===== src/rtl/open_list_queue_driver_if.sv =====
`default_nettype none
// +----------------------------------------------------------------------+
// | open_list_queue_driver_if : push/pop valid-ready streams of driver    |
// | Revision 1.0                                                         |
// +----------------------------------------------------------------------+
interface open_list_queue_driver_if #(
  parameter int DATA_WIDTH = 32
);
  logic                  s_push_valid;
  logic                  s_push_ready;
  logic [DATA_WIDTH-1:0] s_push_data;
  logic                  m_pop_valid;
  logic                  m_pop_ready;
  logic [DATA_WIDTH-1:0] m_pop_data;

  modport slave (
    input  s_push_valid, s_push_data, m_pop_ready,
    output s_push_ready, m_pop_valid, m_pop_data
  );

  modport master (
    output s_push_valid, s_push_data, m_pop_ready,
    input  s_push_ready, m_pop_valid, m_pop_data
  );
endinterface
`default_nettype wire


===== src/rtl/open_list_queue_driver.sv =====
`default_nettype none
// +----------------------------------------------------------------------+
// | open_list_queue_driver : stream front end for systolic min queue      |
// | Revision 1.0                                                         |
// +----------------------------------------------------------------------+
module open_list_queue_driver #(
  parameter int DATA_WIDTH    = 32,
  parameter int QUEUE_SIZE    = 2048,
  parameter int SETTLE_CYCLES = 2
) (
  input  wire                           CLK,
  input  wire                           RST,
  open_list_queue_driver_if.slave       bus,
  input  wire                           i_flush,
  output logic                          o_flush_done,
  output logic                          o_q_wrt,
  output logic                          o_q_read,
  output logic [DATA_WIDTH-1:0]         o_q_node_f,
  input  wire                           i_q_full,
  input  wire                           i_q_empty,
  input  wire  [DATA_WIDTH-1:0]         i_q_node_f,
  output logic [$clog2(2*QUEUE_SIZE):0] o_count,
  output logic                          o_err
);

  localparam int CNT_W = $clog2(2*QUEUE_SIZE) + 1;
  localparam int SET_W = $clog2(SETTLE_CYCLES + 1);
  localparam logic [CNT_W-1:0] C_CNT_ONE  = CNT_W'(1);
  localparam logic [CNT_W-1:0] C_CNT_FULL = CNT_W'(2*QUEUE_SIZE);
  localparam logic [SET_W-1:0] C_SET_LOAD = SET_W'(SETTLE_CYCLES);
  localparam logic [SET_W-1:0] C_SET_ONE  = SET_W'(1);

  typedef enum logic [1:0] {
    S_IDLE   = 2'd0,
    S_SETTLE = 2'd1,
    S_FLUSH  = 2'd2
  } state_t;

  state_t           state_q;
  logic [SET_W-1:0] settle_q;
  logic [CNT_W-1:0] count_q;
  logic             flushing_q;
  logic             err_q;
  logic             flush_done_q;

  logic w_open;
  logic w_push_fire;
  logic w_pop_fire;
  logic w_flush_rd;
  logic w_cnt_full;
  logic w_status_bad;

  // Nothing is issued while reset is asserted, even if the state reads IDLE.
  assign w_open       = (state_q == S_IDLE) && !i_flush && !RST;
  assign bus.s_push_ready = w_open && !i_q_full;
  assign bus.m_pop_valid  = w_open && !i_q_empty;
  assign bus.m_pop_data   = i_q_node_f;

  assign w_push_fire = bus.s_push_valid && bus.s_push_ready;
  assign w_pop_fire  = bus.m_pop_valid && bus.m_pop_ready;
  assign w_flush_rd  = (state_q == S_FLUSH) && (settle_q == '0) &&
                       (count_q != '0) && !RST;

  assign o_q_wrt    = w_push_fire;
  assign o_q_read   = w_pop_fire || w_flush_rd;
  assign o_q_node_f = w_push_fire ? bus.s_push_data : '0;

  assign w_cnt_full   = (count_q == C_CNT_FULL);
  assign w_status_bad = ((count_q == '0) != i_q_empty) || (w_cnt_full != i_q_full);

  assign o_count      = count_q;
  assign o_err        = err_q;
  assign o_flush_done = flush_done_q;

  always_ff @(posedge CLK) begin
    if (RST) begin
      state_q      <= S_IDLE;
      settle_q     <= '0;
      count_q      <= '0;
      flushing_q   <= 1'b0;
      err_q        <= 1'b0;
      flush_done_q <= 1'b0;
    end else begin
      flush_done_q <= 1'b0;
      if ((state_q == S_IDLE) && (settle_q == '0) && w_status_bad) begin
        err_q <= 1'b1;
      end
      unique case (state_q)
        S_IDLE: begin
          if (w_push_fire || w_pop_fire) begin
            state_q    <= S_SETTLE;
            settle_q   <= C_SET_LOAD;
            flushing_q <= 1'b0;
            if (w_push_fire && !w_pop_fire) begin
              count_q <= count_q + C_CNT_ONE;
            end else if (w_pop_fire && !w_push_fire) begin
              count_q <= count_q - C_CNT_ONE;
            end
          end else if (i_flush) begin
            if (count_q == '0) begin
              flush_done_q <= 1'b1;
            end else begin
              state_q <= S_FLUSH;
            end
          end
        end
        S_SETTLE: begin
          settle_q <= settle_q - C_SET_ONE;
          if (settle_q <= C_SET_ONE) begin
            settle_q <= '0;
            state_q  <= flushing_q ? S_FLUSH : S_IDLE;
          end
        end
        S_FLUSH: begin
          // Drained entries are discarded; the settle gap still applies between reads.
          if (count_q != '0) begin
            count_q    <= count_q - C_CNT_ONE;
            settle_q   <= C_SET_LOAD;
            flushing_q <= 1'b1;
            state_q    <= S_SETTLE;
          end else begin
            flush_done_q <= 1'b1;
            flushing_q   <= 1'b0;
            state_q      <= S_IDLE;
          end
        end
        default: state_q <= S_IDLE;
      endcase
    end
  end

endmodule
`default_nettype wire

===== src/flat_wrapper.sv =====
// flat-port wrapper written by rule: the top's interface ports become plain ports
module open_list_queue_driver_flat 
#(
  parameter int DATA_WIDTH    = 32,
  parameter int QUEUE_SIZE    = 2048,
  parameter int SETTLE_CYCLES = 2
)
  (CLK, RST, i_flush, o_flush_done, o_q_wrt, o_q_read, o_q_node_f, i_q_full, i_q_empty, i_q_node_f, o_count, o_err, bus_s_push_valid, bus_s_push_data, bus_m_pop_ready, bus_s_push_ready, bus_m_pop_valid, bus_m_pop_data);
  open_list_queue_driver_if #(.DATA_WIDTH(DATA_WIDTH)) bus_i ();
  input  wire CLK;
  input  wire RST;
  input  wire i_flush;
  output logic o_flush_done;
  output logic o_q_wrt;
  output logic o_q_read;
  output logic [DATA_WIDTH-1:0] o_q_node_f;
  input  wire i_q_full;
  input  wire i_q_empty;
  input  wire  [DATA_WIDTH-1:0] i_q_node_f;
  output logic [$clog2(2*QUEUE_SIZE):0] o_count;
  output logic o_err;
  input wire logic [$bits(bus_i.s_push_valid)-1:0] bus_s_push_valid;
  input wire logic [$bits(bus_i.s_push_data)-1:0] bus_s_push_data;
  input wire logic [$bits(bus_i.m_pop_ready)-1:0] bus_m_pop_ready;
  output wire logic [$bits(bus_i.s_push_ready)-1:0] bus_s_push_ready;
  output wire logic [$bits(bus_i.m_pop_valid)-1:0] bus_m_pop_valid;
  output wire logic [$bits(bus_i.m_pop_data)-1:0] bus_m_pop_data;
  assign bus_i.s_push_valid = bus_s_push_valid;
  assign bus_i.s_push_data = bus_s_push_data;
  assign bus_i.m_pop_ready = bus_m_pop_ready;
  assign bus_s_push_ready = bus_i.s_push_ready;
  assign bus_m_pop_valid = bus_i.m_pop_valid;
  assign bus_m_pop_data = bus_i.m_pop_data;
  open_list_queue_driver #(.DATA_WIDTH(DATA_WIDTH), .QUEUE_SIZE(QUEUE_SIZE), .SETTLE_CYCLES(SETTLE_CYCLES)) u_core (.CLK(CLK), .RST(RST), .bus(bus_i), .i_flush(i_flush), .o_flush_done(o_flush_done), .o_q_wrt(o_q_wrt), .o_q_read(o_q_read), .o_q_node_f(o_q_node_f), .i_q_full(i_q_full), .i_q_empty(i_q_empty), .i_q_node_f(i_q_node_f), .o_count(o_count), .o_err(o_err));
endmodule

===== config.mk =====
export PLATFORM = ihp-sg13g2
export DESIGN_NAME = open_list_queue_driver_flat
export DESIGN_NICKNAME = d
export VERILOG_FILES = /design/src/rtl/open_list_queue_driver_if.sv /design/src/rtl/open_list_queue_driver.sv /design/src/flat_wrapper.sv
export SDC_FILE = /design/constraint.sdc
export NUM_CORES = 1
export LEC_CHECK = 0
export BUFFER_PORTS_ARGS = -buffer_cell sg13g2_buf_2
export CAP_MARGIN = 20
export CELL_PAD_IN_SITES_DETAIL_PLACEMENT = 0
export CELL_PAD_IN_SITES_GLOBAL_PLACEMENT = 1
export CORE_ASPECT_RATIO = 1.5
export CORE_UTILIZATION = 31
export DETAILED_ROUTE_END_ITERATION = 6
export PLACE_DENSITY = 0.9
export SLEW_MARGIN = 20
export SYNTH_ARGS = -nofsm -noshare
export SYNTH_HDL_FRONTEND = slang
export SYNTH_SLANG_ARGS = --single-unit

===== constraint.sdc =====
create_clock -name CLK -period 2.7 [get_ports CLK]
set_clock_uncertainty 0.1 [all_clocks]
set_input_delay 0.135 -clock CLK [delete_from_list [all_inputs] [get_ports CLK]]
set_output_delay 0.135 -clock CLK [all_outputs]
set_load 0.05 [all_outputs]

==> results of run 1 <==
cells in the final DEF (no fill, tap or decap), drive strengths merged, types with 3 or more instances in the layout:
master    n
buf     106
nand2     3
nand4     4
tiehi    20
mux2     12
a21o      4
inv       4
a21oi    11
dfrbpq   20
nor3      8
nand2b    4
nor2     32
and2     38
xnor2     3
nand3     5
o21ai    10
nor2b    13
nor4      7
or2       3
power groups by stage:
stage,combinational [mW],sequential [mW],clock [mW]
after global placement,0.725,0.601,0
final,0.730,0.598,0.135
after detailed placement,0.729,0.603,0
after floorplan,0.513,0.699,0
after CTS,0.732,0.599,0.139
after global routing,0.794,0.610,0.151
final cells by class:
| cell class | instances | share of cell area |
|---|---|---|
| clock buffers | 5 | 0.0190 |
| inverters | 4 | 0.00571 |
| multi-input cells | 168 | 0.446 |
| flip-flops and latches | 20 | 0.257 |
| tie cells | 20 | 0.0381 |
| repair buffers | 101 | 0.235 |
worst max-delay path, cell delays in order (launching register included):
cell             delay (ns)
sg13g2_dfrbpq_1        0.25
sg13g2_or4_1           0.31
sg13g2_nor2_2          0.14
sg13g2_buf_1           0.17
sg13g2_buf_1           0.17
sg13g2_buf_1           0.17
sg13g2_and2_1          0.12
sg13g2_buf_2           0.14
per-stage QoR:
stage	std cells	utilization	setup WS, ns	area (µm²)	total power [mW]
5_1_grt	318	0.404	0.682	3810	1.56
3_3_place_gp	313	0.396	0.955	3740	1.33
6_report	318	0.404	0.797	3810	1.46
3_5_place_dp	313	0.396	0.933	3740	1.33
2_1_floorplan	255	-	1.05	3180	1.21
4_1_cts	318	0.404	0.792	3810	1.47
routing by layer:
layer / global-route usage / vias to the layer above / share of wire
Metal4: 0.00589 / 0 / 0.027
Metal1: - / 922 / -
Metal5: 0 / - / 0
Metal2: 0.135 / 755 / 0.48
Metal3: 0.0932 / 26 / 0.49
registers in the layout, indices dropped and copies added, names as in the netlist:
| register | count |
|---|---|
| u_core.flushing_q | 1 |
| u_core.settle_q | 2 |
| u_core.o_err | 1 |
| u_core.o_count | 13 |
| u_core.o_flush_done | 1 |
| u_core.state_q | 2 |
cell families (layout without fill, tap and decap cells):
kind of cell / count (synthesis) / after routing / share of synthesized area
flops: 20 / 20 / 0.322
mux: 12 / 12 / 0.0715
xor+xnor: 3 / 3 / 0.0143
simple gates: 124 / 124 / 0.376
compound gates: 29 / 29 / 0.0959
other cells: 1 / 20 / 0.00238
buf+inv: 47 / 110 / 0.118
final timing paths:
path                startpoint                   to
max          u_core.state_q[0]       o_q_node_f[28]
min                    i_flush  u_core.o_flush_done
max reg2reg  u_core.state_q[0]   u_core.o_count[12]
min reg2reg       u_core.o_err         u_core.o_err
==> metrics.yaml, run 1 <==
synth:
  synth_top_cells_by_area: "sg13g2_dfrbpq_1, sg13g2_and2_1, sg13g2_buf_1"
  most_frequently_used_cell_type_in_the_post_synthesis_netlist: "sg13g2_buf_1"
  yosys_most_used_dff: "sg13g2_dfrbpq_1"
  syn_area_per_cell_um2: 12.9
  synth_top_cells_by_count: "sg13g2_buf_1, sg13g2_and2_1, sg13g2_nor2_1, sg13g2_dfrbpq_1, sg13g2_nor2b_1"
  yosysWarningCount: 1
  synthDominantAreaCellType: "sg13g2_dfrbpq_1"
  postSynthRegisterBits: 20
  synth_area_um2: 3050
  synthDominantCellAreaShare: 0.322
  post_synth_num_cell_types: 30
  synth.yosys.seq_area_share: 0.322
  syn-instance-count: 236
power_and_ir_drop:
  ir_drop_mv: 3.40
  p_seq_frac: 0.409
  net-switching-power_mw: 0.568
  power.clock.fraction: 0.092
  switching_share: 0.389
  cell_internal_pwr_mw: 0.894
  power_density_of_the_placed_cells_nw_per_um2: 384
  power_frac_comb: 0.499
  leakage_nw: 365
worst_setup_path:
  required_ns: 2.47
  setup.reg_to_reg.worst_slack_ns: 0.93
  crit_path_max_fanout: 8
  critPathLaunchType: "register"
  critPathArrivalTime_ns: 1.67
  reg2reg_depth: 6
  worst-setup-path-type: "register to primary output"
  worst_setup_path_end_kind: "primary output"
clocking:
  clock_path_buffers: 2
  cts.repair_timing.setup_buffer_count: 0
  postCtsResizedCells: 0
  clk_transition_reported_paths_ns: 0.04
  holdBufCountCts: 0
  number_of_cts_inserted_buffers: 5
  htree_num_levels: 2
  clock-sinks: 20
  clock_root_buffer: "sg13g2_buf_4"
  cts_tree: "done"
  clock_insertion_delay_at_the_later_pin_of_the_skew_report_ns: 0.19
hold_path:
  min-delay-path-class: "input port to register"
  worstHoldPathCells: 3
grt:
  grt_total_ovfl: 0
  number_of_antenna_violations_at_the_first_check_in_global_routing: 0
  first_global_vias: 1715
  grt_first_pass_wirelength_um: 11600
  gr-usage-all-layers: 0.0569
  grt_max_degree: 9
timing:
  timing.fmax_ghz: 0.525
  report.final.hold_viol_count: 0
  slew_violations: 0
  min_period_ns: 1.90
  slew-limit-headroom: 0.872
  report.final.setup_viol: 0
  rsz0062_at_grt: "no"
  post-route-period-util: 0.705
  worst_slew_pin_slew_ns: 0.321
  drv_fanout: 0
  hold-worst-slack_ns: 0.0671
  fin_tns_setup_ns: 0
layout:
  multi_input_comb_area_um2: 1700
  areaGrowthSynthToFinish_pct: 25.2
  antenna-diode-count: 0
  fin_nets: 391
  layout.area.seq_um2: 980
  nFillCells: 634
  drive_above_1_share: 0.308
placed_design:
  post-dp-hpwl_um: 6340
  globalplace.congestion: 0.597
  portBuffers: 89
routing:
  detailroute.wirelength.metal4_um: 205
  route.layer.metal2.wl_um: 3620
  first_iter_violations: 98
  via_count: 1703
  final_routed_drc_violation_total: 0
  postRouteWirelength_um: 7500
  via_per_inst: 5.36
  drt-wirelength-per-cell_um: 23.6
  antenna_violating_nets_post_route: 0
  detail_route.first_pass.iterations: 4
  routed_wl_metal3_um: 3680
run_status:
  status: "complete, no violations"
die:
  core_um2: 9450
  die_area_um2: 18100
  initial_core_util: 0.322
  die_width_um: 116
  std_cell_rows: 31
  n_tap_cell: 0
  io_pins: 154
  floorplan.die.height_um: 156
job:
  maxCapViolCount: 0
(Power assumes the default switching activity.)
==> inputs of run 2 (changes only) <==
--- a/config.mk
+++ b/config.mk
@@ -10,9 +10,9 @@
 export CELL_PAD_IN_SITES_DETAIL_PLACEMENT = 0
 export CELL_PAD_IN_SITES_GLOBAL_PLACEMENT = 1
 export CORE_ASPECT_RATIO = 1.5
-export CORE_UTILIZATION = 31
+export CORE_UTILIZATION = 29
 export DETAILED_ROUTE_END_ITERATION = 6
-export PLACE_DENSITY = 0.9
+export PLACE_DENSITY = 0.85
 export SLEW_MARGIN = 20
 export SYNTH_ARGS = -nofsm -noshare
 export SYNTH_HDL_FRONTEND = slang
==> constraint.sdc (replaced) <==
create_clock -name CLK -period 1.8 [get_ports CLK]
set_clock_uncertainty 0.1 [all_clocks]
set_input_delay 0.09 -clock CLK [delete_from_list [all_inputs] [get_ports CLK]]
set_output_delay 0.09 -clock CLK [all_outputs]
set_load 0.05 [all_outputs]
==> metrics.yaml, run 2 (synthesis results as in run 1) <==
die:
  n_tap_cell: 0
  io_pins: 154
  die_area_um2: 19100
  core_um2: 10000
  std_cell_rows: 32
  floorplan.die.height_um: 161
  die_width_um: 119
  initial_core_util: 0.303
routing:
  postRouteWirelength_um: 7650
  route.layer.metal2.wl_um: 3710
  antenna_violating_nets_post_route: 0
  drt-wirelength-per-cell_um: 23.5
  detailroute.wirelength.metal4_um: 131
  detail_route.first_pass.iterations: 4
  routed_wl_metal3_um: 3810
  first_iter_violations: 57
  via_per_inst: 5.34
  final_routed_drc_violation_total: 0
  via_count: 1742
worst_setup_path:
  required_ns: 1.61
  crit_path_max_fanout: 8
  r2r-start: "u_core.state_q[0]"
  timing.critical_path.from: "u_core.state_q[0]"
  critPathLaunchType: "register"
  critPathArrivalTime_ns: 1.48
  worst_setup_path_end_kind: "primary output"
  reg2reg_depth: 6
  setup.reg_to_reg.worst_slack_ns: 0.20
  reg2reg_to: "u_core.o_count[12]"
  worst-setup-path-type: "register to primary output"
grt:
  grt_total_ovfl: 0
  first_global_vias: 1609
  grt_max_degree: 9
  grt_first_pass_wirelength_um: 11100
  gr-usage-all-layers: 0.0520
  number_of_antenna_violations_at_the_first_check_in_global_routing: 0
clocking:
  holdBufCountCts: 0
  clock_root_buffer: "sg13g2_buf_4"
  clock-sinks: 20
  cts_tree: "done"
  clock_path_buffers: 2
  htree_num_levels: 2
  clk_transition_reported_paths_ns: 0.04
  clock_insertion_delay_at_the_later_pin_of_the_skew_report_ns: 0.19
  number_of_cts_inserted_buffers: 5
placed_design:
  post-dp-hpwl_um: 6460
  globalplace.congestion: 0.477
  portBuffers: 89
  place.detailed.instances: 316
timing:
  worst_slew_pin_slew_ns: 0.279
  report.final.setup_viol: 0
  slew-limit-headroom: 0.889
  drv_fanout: 0
  timing.fmax_ghz: 0.599
  fin_tns_setup_ns: 0
  report.final.hold_viol_count: 0
  post-route-period-util: 0.928
  min_period_ns: 1.67
  rsz0062_at_grt: "no"
  slew_violations: 0
layout:
  largest_register_ff_count: 13
  antenna-diode-count: 0
  mostFrequentLayoutCells: "sg13g2_buf_2, sg13g2_and2_1, sg13g2_nor2_1, sg13g2_dfrbpq_1, sg13g2_tiehi"
  fin_nets: 399
  stdcell_count: 326
  drive_above_1_share: 0.307
  mostFrequentLayoutCell: "sg13g2_buf_2"
  areaGrowthSynthToFinish_pct: 27.2
hold_path:
  worstHoldPathCells: 2
  startpoint_of_the_most_critical_hold_path: "RST"
  min-delay-path-class: "input port to register"
  hold-path-endpoint: "u_core.o_flush_done"
power_and_ir_drop:
  ir_drop_mv: 3.64
  power_density_of_the_placed_cells_nw_per_um2: 579
  leakage_nw: 401
run_status:
  status: "complete, no violations"
job:
  maxCapViolCount: 0
run 2: area by class of cell:
cell class / count / area (µm²)
Clock buffer: 5 / 72.6
Sequential cell: 20 / 980
Timing Repair Buffer: 109 / 956
Inverter: 4 / 21.8
Multi-Input combinational cell: 168 / 1700
Tie cell: 20 / 145
Fill cell: 668 / 6170
run 2: worst max-delay path by stage:
stage / end / slack, ns / depth (start not counted)
after detailed placement: u_core.o_count[11] / 0.23 / 6
after CTS: o_q_node_f[24] / 0.03 / 7
final: o_q_node_f[4] / 0.13 / 7
after floorplan: u_core.o_count[6] / 0.15 / 7
after global routing: o_q_read / 0.004 / 8
after global placement: u_core.o_count[12] / 0.26 / 6
run 2: where the power goes:
| part | total [mW] | switching, mW | internal [mW] |
|---|---|---|---|
| clock network | 0.204 | 0.102 | 0.102 |
| registers | 0.899 | 0.104 | 0.795 |
| logic | 1.14 | 0.670 | 0.472 |
| total | 2.25 | 0.876 | 1.37 |
run 2: per-stage QoR:
step / area (µm²) / hold slack, ns / setup WS, ns / total power [mW] / utilization
final: 3880 / 0.00509 / 0.130 / 2.25 / 0.386
after global routing: 3880 / 0.00539 / 0.00409 / 2.39 / 0.386
after CTS: 3840 / 0.000571 / 0.0274 / 2.23 / 0.382
after detailed placement: 3760 / 0.0802 / 0.234 / 2.02 / 0.375
after global placement: 3760 / 0.0802 / 0.259 / 2.01 / 0.375
after floorplan: 3180 / 0.103 / 0.151 / 1.82 / -
run 2: repair_timing:
| item | in CTS | in global routing |
|---|---|---|
| gates resized for setup | 0 | 2 |
| setup buffers | 0 | 5 |
| setup endpoints to repair | 0 | 14 |
run 2: critical path, cell delays in order (launching register included):
cell	delay, ns
sg13g2_dfrbpq_1	0.24
sg13g2_or4_1	0.26
sg13g2_nor2_2	0.12
sg13g2_buf_1	0.15
sg13g2_buf_1	0.14
sg13g2_buf_1	0.14
sg13g2_and2_1	0.11
sg13g2_buf_2	0.14
run 2: metal layers:
metal,vias up,track usage,part of all wire
Metal1,935,-,-
Metal3,22,0.0872,0.50
Metal2,785,0.121,0.48
Metal5,-,0,0
Metal4,0,0.00341,0.017
==> inputs of run 3 (changes only) <==
--- a/config.mk
+++ b/config.mk
@@ -10,9 +10,10 @@
 export CELL_PAD_IN_SITES_DETAIL_PLACEMENT = 0
 export CELL_PAD_IN_SITES_GLOBAL_PLACEMENT = 1
 export CORE_ASPECT_RATIO = 1.5
-export CORE_UTILIZATION = 29
+export CORE_UTILIZATION = 31
 export DETAILED_ROUTE_END_ITERATION = 6
-export PLACE_DENSITY = 0.85
+export PLACE_DENSITY = 0.9
+export REMOVE_ABC_BUFFERS = 1
 export SLEW_MARGIN = 20
 export SYNTH_ARGS = -nofsm -noshare
 export SYNTH_HDL_FRONTEND = slang
==> constraint.sdc (replaced) <==
create_clock -name CLK -period 2 [get_ports CLK]
set_clock_uncertainty 0.1 [all_clocks]
set_input_delay 0.1 -clock CLK [delete_from_list [all_inputs] [get_ports CLK]]
set_output_delay 0.1 -clock CLK [all_outputs]
set_load 0.05 [all_outputs]
==> metrics.yaml, run 3 (synthesis results as in run 1) <==
grt:
  first_global_vias: 1840
  number_of_antenna_violations_at_the_first_check_in_global_routing: 0
  grt_first_pass_wirelength_um: 12700
  gr-usage-all-layers: 0.0656
  grt_max_degree: 9
  grt_total_ovfl: 0
layout:
  stdcell_count: 321
  antenna-diode-count: 0
  mostFrequentLayoutCells: "sg13g2_buf_2, sg13g2_and2_1, sg13g2_nor2_1, sg13g2_dfrbpq_1, sg13g2_tiehi"
  fin_nets: 394
  layout.core_utilization: 0.406
  final_design_area_no_fill_um2: 3840
  areaGrowthSynthToFinish_pct: 25.9
  largest_register_ff_count: 13
  drive_above_1_share: 0.305
  mostFrequentLayoutCell: "sg13g2_buf_2"
clocking:
  clock_path_buffers: 2
  holdBufCountCts: 0
  cts_tree: "done"
  htree_num_levels: 2
  clock-sinks: 20
  number_of_cts_inserted_buffers: 5
  clk_transition_reported_paths_ns: 0.04
  clock_root_buffer: "sg13g2_buf_4"
  clock_insertion_delay_at_the_later_pin_of_the_skew_report_ns: 0.19
  cts.repair_timing.setup_buffer_count: 0
  postCtsResizedCells: 0
worst_setup_path:
  worst_setup_path_end_kind: "primary output"
  setup.reg_to_reg.worst_slack_ns: 0.41
  worst-setup-path-type: "register to primary output"
  crit_path_max_fanout: 7
  timing.critical_path.from: "u_core.o_count[0]"
  reg2reg_to: "u_core.o_count[11]"
  required_ns: 1.80
  critPathArrivalTime_ns: 1.48
  critPathLaunchType: "register"
  reg2reg_depth: 6
  r2r-start: "u_core.state_q[0]"
timing:
  min_period_ns: 1.68
  report.final.hold_viol_count: 0
  post-route-period-util: 0.842
  rsz0062_at_grt: "no"
  report.final.setup_viol: 0
  hold-worst-slack_ns: 0.0220
  slew-limit-headroom: 0.893
  slew_violations: 0
  timing.fmax_ghz: 0.594
  drv_fanout: 0
  worst_slew_pin_slew_ns: 0.268
  fin_tns_setup_ns: 0
  final_worst_slack_ns: 0.316
placed_design:
  dp_area_um2: 3760
  globalplace.congestion: 0.635
  place.detailed.instances: 316
  portBuffers: 89
  post-dp-hpwl_um: 7350
  dp_worst_setup_slack_ns: 0.436
power_and_ir_drop:
  ir_drop_mv: 5.29
  power_frac_comb: 0.503
  power_density_of_the_placed_cells_nw_per_um2: 520
  fin_total_pwr_mw: 2.00
  net-switching-power_mw: 0.780
  cell_internal_pwr_mw: 1.21
  p_seq_frac: 0.406
  leakage_nw: 366
  power.clock.fraction: 0.090
  switching_share: 0.391
routing:
  antenna_violating_nets_post_route: 0
  via_count: 1814
  first_iter_violations: 119
  drt-wirelength-per-cell_um: 27.1
  via_per_inst: 5.65
  final_routed_drc_violation_total: 0
  detail_route.first_pass.iterations: 4
  postRouteWirelength_um: 8690
hold_path:
  min-delay-path-class: "input port to register"
  startpoint_of_the_most_critical_hold_path: "i_flush"
  hold-path-endpoint: "u_core.o_flush_done"
  worstHoldPathCells: 3
die:
  io_pins: 154
  std_cell_rows: 31
  die_area_um2: 18100
  floorplan.die.height_um: 156
  initial_core_util: 0.322
  core_um2: 9450
  n_tap_cell: 0
  die_width_um: 116
run_status:
  status: "complete, no violations"
job:
  maxCapViolCount: 0
## run 3: cell types whose count changed in the layout (fill, tap and decap cells not counted)
cell          before  now
sg13g2_buf_1      18   15
sg13g2_buf_2      91   89
## run 3: worst max path at each step
| stage | endpoint | slack, ns | cells after the start |
|---|---|---|---|
| detailed placement | u_core.o_count[12] | 0.44 | 6 |
| CTS | o_q_node_f[11] | 0.30 | 6 |
| global placement | u_core.o_count[12] | 0.44 | 6 |
| floorplan | u_core.o_count[12] | 0.18 | 6 |
| global route | o_q_read | 0.17 | 8 |
| finish | o_q_read | 0.32 | 8 |
## run 3: critical path: stages, from the launching register on
cell and delay, ns:
sg13g2_dfrbpq_1 0.25, sg13g2_nor4_2 0.22, sg13g2_nand4_1 0.18, sg13g2_buf_1 0.15, sg13g2_nor2_1 0.10, sg13g2_inv_1 0.07, sg13g2_nand3_1 0.09, sg13g2_o21ai_1 0.09
sg13g2_buf_2 0.15
## run 3: power by group through the flow
stage | combinational (mW) | sequential [mW] | clock (mW)
final | 1.00 | 0.811 | 0.180
after global routing | 1.09 | 0.829 | 0.200
after CTS | 1.01 | 0.810 | 0.185
after detailed placement | 1.00 | 0.817 | 0
after global placement | 0.989 | 0.813 | 0
after floorplan | 0.574 | 0.956 | 0
## run 3: final cells by class
class / instances / area (µm²)
Tie cell: 20 / 145
Fill cell: 621 / 5610
Sequential cell: 20 / 980
Clock buffer: 5 / 72.6
Multi-Input combinational cell: 168 / 1700
Inverter: 4 / 21.8
Timing Repair Buffer: 104 / 916
## run 3: routing by layer
metal	routed length, µm	track usage	share of wire	up-vias
Metal1	-	-	-	926
Metal2	3790	0.144	0.44	810
Metal3	4320	0.111	0.50	48
Metal4	110	0	0.013	30
Metal5	472	0.0108	0.054	-
